## config.mk

```make
export PLATFORM = asap7
export DESIGN_NAME = mmio_gpio
export DESIGN_NICKNAME = d
export VERILOG_FILES = /design/src/rtl/mmio_gpio.sv
export SDC_FILE = /design/constraint.sdc
export NUM_CORES = 1
export LEC_CHECK = 0
export BUFFER_PORTS_ARGS = -buffer_cell BUFx2_ASAP7_75t_R
export CORE_MARGIN = 1
export CORE_UTILIZATION = 55
export CORNER = TC
export CTS_CLUSTER_DIAMETER = 8
export DETAILED_ROUTE_END_ITERATION = 8
export PLACE_DENSITY = 0.8
export SLEW_MARGIN = 20
export SYNTH_ARGS = -nofsm -noshare
export SYNTH_HDL_FRONTEND = slang
export SYNTH_HIERARCHICAL = 1
export SYNTH_MINIMUM_KEEP_SIZE = 0
export SYNTH_SLANG_ARGS = --single-unit
```

## constraint.sdc

```tcl
# times in ps, capacitances in fF
create_clock -name clk -period 310 [get_ports clk]
set_clock_uncertainty 15 [all_clocks]
set_input_delay 46.5 -clock clk [delete_from_list [all_inputs] [get_ports clk]]
set_output_delay 46.5 -clock clk [all_outputs]
set_load 3 [all_outputs]
```

## src/rtl/mmio_gpio.sv

```systemverilog
// Memory-mapped GPIO: synchronised, debounced switches and buttons, LED register with
// atomic set/clear, sticky button-press flags and a maskable interrupt.

module mmio_gpio_debounce #(
  parameter int WIDTH  = 1,
  parameter int CYCLES = 1
) (
  input  logic             clk,
  input  logic             rst,
  input  logic [WIDTH-1:0] pin,
  output logic [WIDTH-1:0] stable
);
  localparam int CW = $clog2(CYCLES + 1);
  localparam logic [CW-1:0] LAST = CW'(CYCLES - 1);

  logic [WIDTH-1:0] sync1, sync2;
  logic [CW-1:0]    cnt [WIDTH];

  // NOTE: non-blocking assignments keep the synchroniser a true two-stage pipeline;
  // blocking would collapse sync1/sync2 into a single flop.
  always_ff @(posedge clk) begin
    if (rst) begin
      sync1  <= '0;
      sync2  <= '0;
      stable <= '0;
      for (int i = 0; i < WIDTH; i++) cnt[i] <= '0;
    end else begin
      sync1 <= pin;
      sync2 <= sync1;
      for (int i = 0; i < WIDTH; i++) begin
        if (sync2[i] == stable[i]) begin
          cnt[i] <= '0;
        end else if (cnt[i] == LAST) begin
          stable[i] <= sync2[i];
          cnt[i]    <= '0;
        end else begin
          cnt[i] <= cnt[i] + 1'b1;
        end
      end
    end
  end
endmodule

module mmio_gpio #(
  parameter int SW_WIDTH        = 16,
  parameter int BTN_WIDTH       = 5,
  parameter int LED_WIDTH       = 16,
  parameter int DEBOUNCE_CYCLES = 1000000
) (
  input  logic                 clk,
  input  logic                 rst,
  input  logic [31:0]          io_address,
  input  logic [31:0]          io_write_value,
  input  logic                 io_write_en,
  input  logic                 io_read_en,
  output logic [31:0]          io_read_value,
  input  logic [SW_WIDTH-1:0]  sw_in,
  input  logic [BTN_WIDTH-1:0] btn_in,
  output logic [LED_WIDTH-1:0] led_out,
  output logic                 irq
);
  typedef enum logic [2:0] {
    REG_SW      = 3'd0,
    REG_BTN     = 3'd1,
    REG_LED     = 3'd2,
    REG_LED_SET = 3'd3,
    REG_LED_CLR = 3'd4,
    REG_PEND    = 3'd5,
    REG_IE      = 3'd6,
    REG_NONE    = 3'd7
  } reg_sel_e;

  reg_sel_e             sel;
  logic [SW_WIDTH-1:0]  sw_stable;
  logic [BTN_WIDTH-1:0] btn_stable, btn_prev, pend, ie, pend_clr;
  logic [LED_WIDTH-1:0] wdata_led;
  logic [BTN_WIDTH-1:0] wdata_btn;
  logic [31:0]          rdata;
  logic                 unused_bits;

  assign sel         = reg_sel_e'(io_address[4:2]);
  assign wdata_led   = io_write_value[LED_WIDTH-1:0];
  assign wdata_btn   = io_write_value[BTN_WIDTH-1:0];
  assign unused_bits = ^{io_address[31:5], io_address[1:0], io_write_value};

  mmio_gpio_debounce #(.WIDTH(SW_WIDTH), .CYCLES(DEBOUNCE_CYCLES)) u_sw_db (
    .clk(clk), .rst(rst), .pin(sw_in), .stable(sw_stable)
  );

  mmio_gpio_debounce #(.WIDTH(BTN_WIDTH), .CYCLES(DEBOUNCE_CYCLES)) u_btn_db (
    .clk(clk), .rst(rst), .pin(btn_in), .stable(btn_stable)
  );

  assign pend_clr = (io_write_en && sel == REG_PEND) ? wdata_btn : '0;
  assign irq      = |(pend & ie);

  always_comb begin
    rdata = '0;
    case (sel)
      REG_SW:   rdata = 32'(sw_stable);
      REG_BTN:  rdata = 32'(btn_stable);
      REG_LED:  rdata = 32'(led_out);
      REG_PEND: rdata = 32'(pend);
      REG_IE:   rdata = 32'(ie);
      default:  rdata = '0;
    endcase
  end

  always_ff @(posedge clk) begin
    if (rst) begin
      io_read_value <= '0;
      led_out       <= '0;
      pend          <= '0;
      ie            <= '0;
      btn_prev      <= '0;
    end else begin
      btn_prev <= btn_stable;
      // A fresh rising edge is ORed in after the clear, so a simultaneous set wins.
      pend     <= (pend & ~pend_clr) | (btn_stable & ~btn_prev);
      if (io_write_en) begin
        case (sel)
          REG_LED:     led_out <= wdata_led;
          REG_LED_SET: led_out <= led_out | wdata_led;
          REG_LED_CLR: led_out <= led_out & ~wdata_led;
          REG_IE:      ie      <= wdata_btn;
          default:     ;
        endcase
      end
      if (io_read_en) io_read_value <= rdata;
    end
  end
endmodule

```

==> run summary, run 1 <==
max-slew violation count = 0
Design Area, Final = 384 sq um
die span in x = 26.6 um
largest fanout on the critical path = 4
sequential-to-total area share from yosys stat = 46.6%
worst hold path cell count = 4
Max IR drop VDD = 4640 uV
reg2reg end = u_sw_db/cnt[1][75]$_SDFF_PP0_
Synth area leaders = DFFHQNx1 47%, AND3x1 8.2%, NAND2x1 7.4%
Critical-path top delay cell = DFFHQNx1
Finish-stage setup viols = 1
# diodes = 0
FF/Latch Area = 155 sq um
Post-Syn Instances = 2420
largest net degree at the start of global routing = 24
Vias = 22317
wire per inst = 1.94 um
failing checks = negative setup slack
total of max-cap violations = 0
Initial Util = 55.7%
Num CTS Buffers = 34
DRC violations left = 0
Max Fclk = 3210 MHz
syn_area_per_cell = 0.137 sq um
reg2reg start = u_sw_db/cnt[1][63]$_SDFF_PP0_
PwrDens = 10000 nW/um^2
YS warnings = 34
1st-iter DRT viols = 542
Yosys top cell by area = DFFHQNx1
total wire length = 5900 um
ys flop type = DFFHQNx1
Post-DRT Antenna Nets = 0
DP Area = 357 sq um
Hold Crit Endpoint = u_sw_db/sync2[0]$_SDFF_PP0_
setup TNS = -1.59 ps
post-layout net count = 2924
num rows = 90
CP endpoint kind = register
FF-to-FF path depth = 6
Reg clk slew, reported paths = 17 ps
chip height = 26.6 um
worst reg-to-reg setup slack = -2 ps
worst setup margin = -1.59 ps
Cell variety after synth = 40
Worst slew margin = 73.1%
post-place setup slack = -5.30 ps
gr ovfl total = 0
critical path class = reg2reg
Worst Hold Launch = rst
CP Buf/Inv Count = 1
Worst path top cell family by delay = simple AND/OR/NAND/NOR gates
Layout fillers = 2758
Synth Register Bits = 530
Pwr Total = 3.86 mW
die area = 706 sq um
endpoints failing hold = 0
max incr delay on CP = 58 ps
Period minus WS final = 312 ps
HP Class = in2reg
RSZ-0062 raised after global routing = yes
Leak = 384 nW
drt first pass iters = 4
mapped cell area = 332 sq um
clk root buf = BUFx8
worst-skew pair later-pin latency = 93 ps
Post-DP HPWL = 4180 um
I/O Buffers = 76
Fin Hold WS = 3.07 ps
most used cell, CP = OR5x1
GP Congestion = 0.574
Final Cycle Share = 101%
via-per-instance ratio = 7.35
Layout area overhead = 15.8%
Post-synth ARST share = 0%
outcome = finished, violations left
GRT Resource Usage Total = 9.76%
first-pass GRT wire length = 9520 um
clk sink count = 530
vias in the first global route = 21077
share of layout cells above drive strength 1 = 33.8%
Slew @ Worst Pin = 86.0 ps
Yosys top cell area share = 46.6%
CTS HTree Levels = 2
CTS tree = done
Arr. time, crit path = 376 ps
crit start category = register
# IOs = 138
Core ar. = 596 sq um
crit path cell chain = OR5x1 -> OR4x1 -> BUFx6f -> OR5x1 -> OAI21x1 -> AND3x2
multi-input logic area = 163 sq um
clk buf depth = 3
CP Data Required Time = 374 ps
## synth_stat cells, drive strengths merged (8+ instances only)
cell	instances
BUF	98
AO21	43
OAI21	83
XOR2	92
AND3	314
OA211	43
OR4	111
INV	159
OR2	88
DFFHQN	530
AND4	38
NOR3	8
OAI22	11
OR5	50
NAND2	281
AOI21	16
NOR2	61
AND5	12
AND2	149
OR3	161
OA21	27
XNOR2	27
AO32	8
## worst min-delay path, cell delays in order
cell    delay (ps)
BUFx2           18
BUFx3           21
BUFx6f          24
NOR2x1          12
## final cells by class
class / count / share of cell area [%]
inverters: 159 / 1.84
multi-input cells: 1633 / 42.4
repair buffers: 461 / 9.99
well taps: 180 / 1.37
flip-flops and latches: 530 / 40.2
tie cells: 16 / 0.182
clock buffers: 46 / 3.29
clock inverters: 12 / 0.698
## worst max path at each step
stage	startpoint	to	slack, ps	cells past startpoint
6_report	u_sw_db/cnt[1][63]$_SDFF_PP0_	u_sw_db/cnt[1][75]$_SDFF_PP0_	-2	6
3_3_place_gp	u_sw_db/cnt[0][23]$_SDFF_PN0_	u_sw_db/cnt[0][35]$_SDFF_PN0_	-4	5
3_5_place_dp	u_sw_db/cnt[0][23]$_SDFF_PN0_	u_sw_db/cnt[0][35]$_SDFF_PN0_	-5	5
2_1_floorplan	u_btn_db/cnt[4][0]$_SDFF_PN0_	u_btn_db/cnt[4][14]$_SDFF_PN0_	-18	6
5_1_grt	u_sw_db/cnt[1][63]$_SDFF_PP0_	u_sw_db/cnt[1][75]$_SDFF_PP0_	-9	6
4_1_cts	u_sw_db/cnt[1][63]$_SDFF_PP0_	u_sw_db/cnt[1][75]$_SDFF_PP0_	-2	6
## layer usage
layer / routed length, um / vias up / GRT usage (%)
M7: 0 / - / 0
M4: 440 / 105 / 2.49
M6: 0 / 0 / 0
M2: 2310 / 12133 / 22.2
M1: - / 9126 / -
M5: 100 / 0 / 1.45
M3: 3050 / 953 / 21.1
## flip-flops by register name (all words and copies together) (netlist names)
signal	flops
u_sw_db/cnt	320
u_sw_db/sync2	16
u_btn_db/sync2	5
pend	5
u_btn_db/cnt	100
ie	5
io_read_value	16
u_sw_db/stable	16
btn_prev	5
u_btn_db/sync1	5
led_out	16
u_btn_db/stable	5
u_sw_db/sync1	16
## metrics by stage
stage | instances | util, %
CTS | 3006 | 64.0
finish | 3037 | 64.5
global placement | 2834 | 60.0
global route | 3037 | 64.5
detailed placement | 2834 | 60.0
floorplan | 2435 | -
## power by group
group / internal (mW) / total (mW) / switching [mW]
clock network: 0.887 / 1.65 / 0.763
registers: 2.04 / 2.05 / 0.0102
logic: 0.0727 / 0.154 / 0.0812
## cells by family after synthesis
kind of cell,after synthesis,synth area share [%]
xor+xnor,119,5.76
other cells,1,0.0132
compound gates,238,8.08
flops,530,46.6
buf+inv,257,4.51
simple gates,1275,35.1
## placed cells by master (no fill, tap or decap), types with 7 or more instances in the layout
master,synthesis,layout
AND2x2,147,146
AND3x1,311,310
AND4x1,38,36
AND5x1,12,12
AO21x1,43,43
AO32x1,8,8
AOI21x1,16,16
BUFx16f,0,32
BUFx2,73,194
BUFx3,18,257
BUFx6f,6,14
DFFHQNx1,530,530
INVx1,156,155
NAND2x1,281,281
NOR2x1,61,58
NOR3x1,8,7
OA211x2,43,43
OA21x2,27,27
OAI21x1,83,83
OAI22x1,11,11
OR2x2,87,87
OR3x1,159,157
OR4x1,111,110
OR5x1,50,50
TIELOx1,1,16
XNOR2x2,25,25
XOR2x2,92,92
## repair_timing
item                       in CTS  in global routing
gates resized for setup         3                 13
setup endpoints to repair       5                 71
setup buffers                   1                 29
cloned                          0                  2
hold buffers                  113                  0
hold endpoints to repair       52                  0
pin swaps                       2                 19
Power figures use the tool's default switching activity.
==> run 2, diff against run 1 <==
--- a/config.mk
+++ b/config.mk
@@ -5,9 +5,10 @@
 export SDC_FILE = /design/constraint.sdc
 export NUM_CORES = 1
 export LEC_CHECK = 0
+export ABC_AREA = 1
 export BUFFER_PORTS_ARGS = -buffer_cell BUFx2_ASAP7_75t_R
 export CORE_MARGIN = 1
-export CORE_UTILIZATION = 55
+export CORE_UTILIZATION = 56
 export CORNER = TC
 export CTS_CLUSTER_DIAMETER = 8
 export DETAILED_ROUTE_END_ITERATION = 8
==> run 2 against run 1 <==
Net effect:
- die area increased by 28%
- count of clock-buffer cells in the layout increased by 1
- critical path depth decreased by 3
- utilization decreased by 2.5 points
- synthesized cell count increased by 44%
- hold slack improved by 2.1 ps
- maximum frequency increased by 1.7%
- global-route usage decreased by 0.68 points
- the run now ends clean
- sequential cell count unchanged
- final cell count increased by 33%
==> run summary, run 2 <==
multi-input logic area = 261 sq um (was 163 sq um)
endpoints failing hold = 0 (unchanged)
sequential-to-total area share from yosys stat = 34.9% (was 46.6%)
Synth area leaders = DFFHQNx1 35%, NOR2x1 16%, NAND2x1 9.7% (was DFFHQNx1 47%, AND3x1 8.2%, NAND2x1 7.4%)
Worst Setup SP = ie[1]$_SDFFE_PP0P_ (was u_sw_db/cnt[1][63]$_SDFF_PP0_)
Yosys top cell by area = DFFHQNx1 (unchanged)
Worst Hold Launch = rst (unchanged)
HP Class = in2reg (unchanged)
total of max-cap violations = 0 (unchanged)
clk root buf = BUFx8 (unchanged)
GRT busiest layer = M2 (unchanged)
PwrDens = 8410 nW/um^2 (was 10000 nW/um^2)
Regs by FF count = u_sw_db/cnt: 320 flops, u_btn_db/cnt: 100 flops (unchanged)
outcome = finished, final reports clean (was finished, violations left)
max reg flops = 320 (unchanged)
M2 usage = 20.9% (was 22.2%)
commonest non-fill, non-tap cell in the layout = NOR2x1 (was DFFHQNx1)
Post-DRT Antenna Nets = 0 (unchanged)
clk buf depth = 3 (unchanged)
count leader, synth = NOR2x1 (was DFFHQNx1)
die span in x = 30.1 um (was 26.6 um)
Num CTS Buffers = 39 (was 34)
1st-iter DRT viols = 321 (was 542)
worst-skew pair later-pin latency = 99 ps (was 93 ps)
Post-Syn Instances = 3479 (was 2420)
share of layout cells above drive strength 1 = 22.4% (was 33.8%)
CP endpoint kind = primary output (was register)
I/O Buffers = 76 (unchanged)
num rows = 103 (was 90)
Finish-stage setup viols = 0 (was 1)
CTS HTree Levels = 2 (unchanged)
M4 wire len = 373 um (was 440 um)
M3 wire length = 3410 um (was 3050 um)
drt first pass iters = 4 (unchanged)
reg2reg start = u_sw_db/cnt[1][64]$_SDFF_PP0_ (was u_sw_db/cnt[1][63]$_SDFF_PP0_)
Arr. time, crit path = 245 ps (was 376 ps)
max-slew violation count = 0 (unchanged)
mapped cell area = 443 sq um (was 332 sq um)
Yosys top cell area share = 34.9% (was 46.6%)
via-per-instance ratio = 6.54 (was 7.35)
Reg clk slew, reported paths = 19 ps (was 17 ps)
GRT Resource Usage Total = 9.08% (was 9.76%)
first-pass GRT wire length = 11300 um (was 9520 um)
Layout fillers = 3965 (was 2758)
# diodes = 0 (unchanged)
Worst slew margin = 55.4% (was 73.1%)
RSZ-0062 raised after global routing = yes (unchanged)
dpl cells = 3803 (was 2834)
crit path cell chain = NOR2x1 -> OR5x1 -> BUFx3 (was OR5x1 -> OR4x1 -> BUFx6f -> OR5x1 -> OAI21x1 -> AND3x2)
Max Fclk = 3260 MHz (was 3210 MHz)
Layout area overhead = 9.34% (was 15.8%)
ys flop type = DFFHQNx1 (unchanged)
YS warnings = 34 (unchanged)
largest net degree at the start of global routing = 26 (was 24)
Leak = 406 nW (was 384 nW)
Non-Filler Instances = 4025 (was 3037)
commonest cells in the netlist = 809 x NOR2x1, 530 x DFFHQNx1, 491 x NAND2x1, 370 x INVx1, 190 x AOI21x1 (was 530 x DFFHQNx1, 311 x AND3x1, 281 x NAND2x1, 159 x OR3x1, 156 x INVx1)
post-layout net count = 3825 (was 2924)
max incr delay on CP = 58 ps (about the same)
syn_area_per_cell = 0.127 sq um (was 0.137 sq um)
Core ar. = 781 sq um (was 596 sq um)
M3 usage = 19.5% (was 21.1%)
commonest non-fill, non-tap cells in the layout = 809 x NOR2x1, 530 x DFFHQNx1, 491 x NAND2x1 (was 530 x DFFHQNx1, 310 x AND3x1, 281 x NAND2x1)
Biggest register = u_sw_db/cnt (unchanged)
critical path class = reg2out (was reg2reg)
Slew @ Worst Pin = 143 ps (was 86.0 ps)
clk sink count = 530 (unchanged)
CP Data Required Time = 249 ps (was 374 ps)
Cell variety after synth = 38 (was 40)
wire per inst = 1.67 um (was 1.94 um)
M2 WL = 2780 um (was 2310 um)
gr ovfl total = 0 (unchanged)
Initial Util = 56.7% (was 55.7%)
Period minus WS final = 306 ps (was 312 ps)
Critical-path top delay cell = DFFHQNx1 (unchanged)
Vias = 26307 (was 22317)
chip height = 30.1 um (was 26.6 um)
CTS tree = done (unchanged)
Final Cycle Share = 98.8% (was 101%)
largest fanout on the critical path = 2 (was 4)
worst reg-to-reg setup slack = 15 ps (was -2 ps)
# IOs = 138 (unchanged)
setup TNS = 0 ps (was -1.59 ps)
GP Congestion = 0.559 (was 0.574)
Synth Register Bits = 530 (unchanged)
DRC violations left = 0 (unchanged)
die area = 907 sq um (was 706 sq um)
total wire length = 6740 um (was 5900 um)
FF/Latch Area = 155 sq um (unchanged)
M4 usage in global routing = 1.60% (was 2.49%)
Max IR drop VDD = 5180 uV (was 4640 uV)
vias in the first global route = 25520 (was 21077)
Fin Hold WS = 5.14 ps (was 3.07 ps)
Post-DP HPWL = 4960 um (was 4180 um)
Post-synth ARST share = 0% (unchanged)
crit start category = register (unchanged)
==> run 2: kinds of logic after synthesis <==
| kind of cell | Yosys count | share of synthesized area (%) |
|---|---|---|
| compound gates | 484 | 12.6 |
| xor+xnor | 209 | 7.57 |
| buf+inv | 484 | 6.09 |
| flops | 530 | 34.9 |
| other cells | 1 | 0.00988 |
| simple gates | 1771 | 38.9 |
==> run 2: timing repair <==
action	in CTS	in global routing
endpoints found under the setup margin	1	1
endpoints found under the hold margin	83	1
hold buffers	137	1
gates resized for setup	1	0
pin swaps	3	3
setup buffers	10	2
==> run 2: layout make-up <==
| type | count | share of cell area, % |
|---|---|---|
| Tap cell | 258 | 1.55 |
| Timing Repair Buffer | 296 | 4.83 |
| Multi-Input combinational cell | 2464 | 54.0 |
| Tie cell | 16 | 0.145 |
| Inverter | 389 | 3.59 |
| Clock buffer | 47 | 2.69 |
| Sequential cell | 530 | 31.9 |
| Clock inverter | 25 | 1.32 |
==> run 2: final timing paths <==
path,endpoint,depth (start not counted)
setup / recovery,irq,3
hold / removal,u_sw_db/sync2[10]$_SDFF_PP0_,4
setup reg to reg,u_sw_db/cnt[1][76]$_SDFF_PP0_,5
hold reg to reg,u_sw_db/sync2[12]$_SDFF_PP0_,1
==> run 2: routing by layer <==
layer	up-vias	share of wire, %
M1	11308	-
M2	14166	41
M3	693	51
M4	140	5.5
M5	0	2.7
M6	0	0
M7	-	0
==> run 2: stage by stage <==
step | power [mW] | utilization, % | worst slack, ps | cell area (sq um)
final | 4.07 | 62.0 | 3.63 | 484
after global routing | 4.16 | 62.0 | -7.36 | 484
after CTS | 4.10 | 62.0 | -0.00347 | 484
after detailed placement | 2.26 | 58.1 | 11.4 | 454
after global placement | 2.26 | 58.1 | 17.0 | 454
after floorplan | 2.23 | - | 27.1 | 443
==> run 2: report_power, final <==
part | switching (mW) | internal [mW] | total, mW | leakage, nW
clock | 0.895 | 0.956 | 1.85 | 25.2
sequential | 0.0104 | 2.04 | 2.05 | 116
combinational | 0.0985 | 0.0675 | 0.166 | 264
==> run 2: worst max-delay path, delay by kind of cell, from the launching register on <==
kind                   cells  cell delay (ps)
buffers and inverters      1               24
DFF                        1               58
and+or+nand+nor            2               62
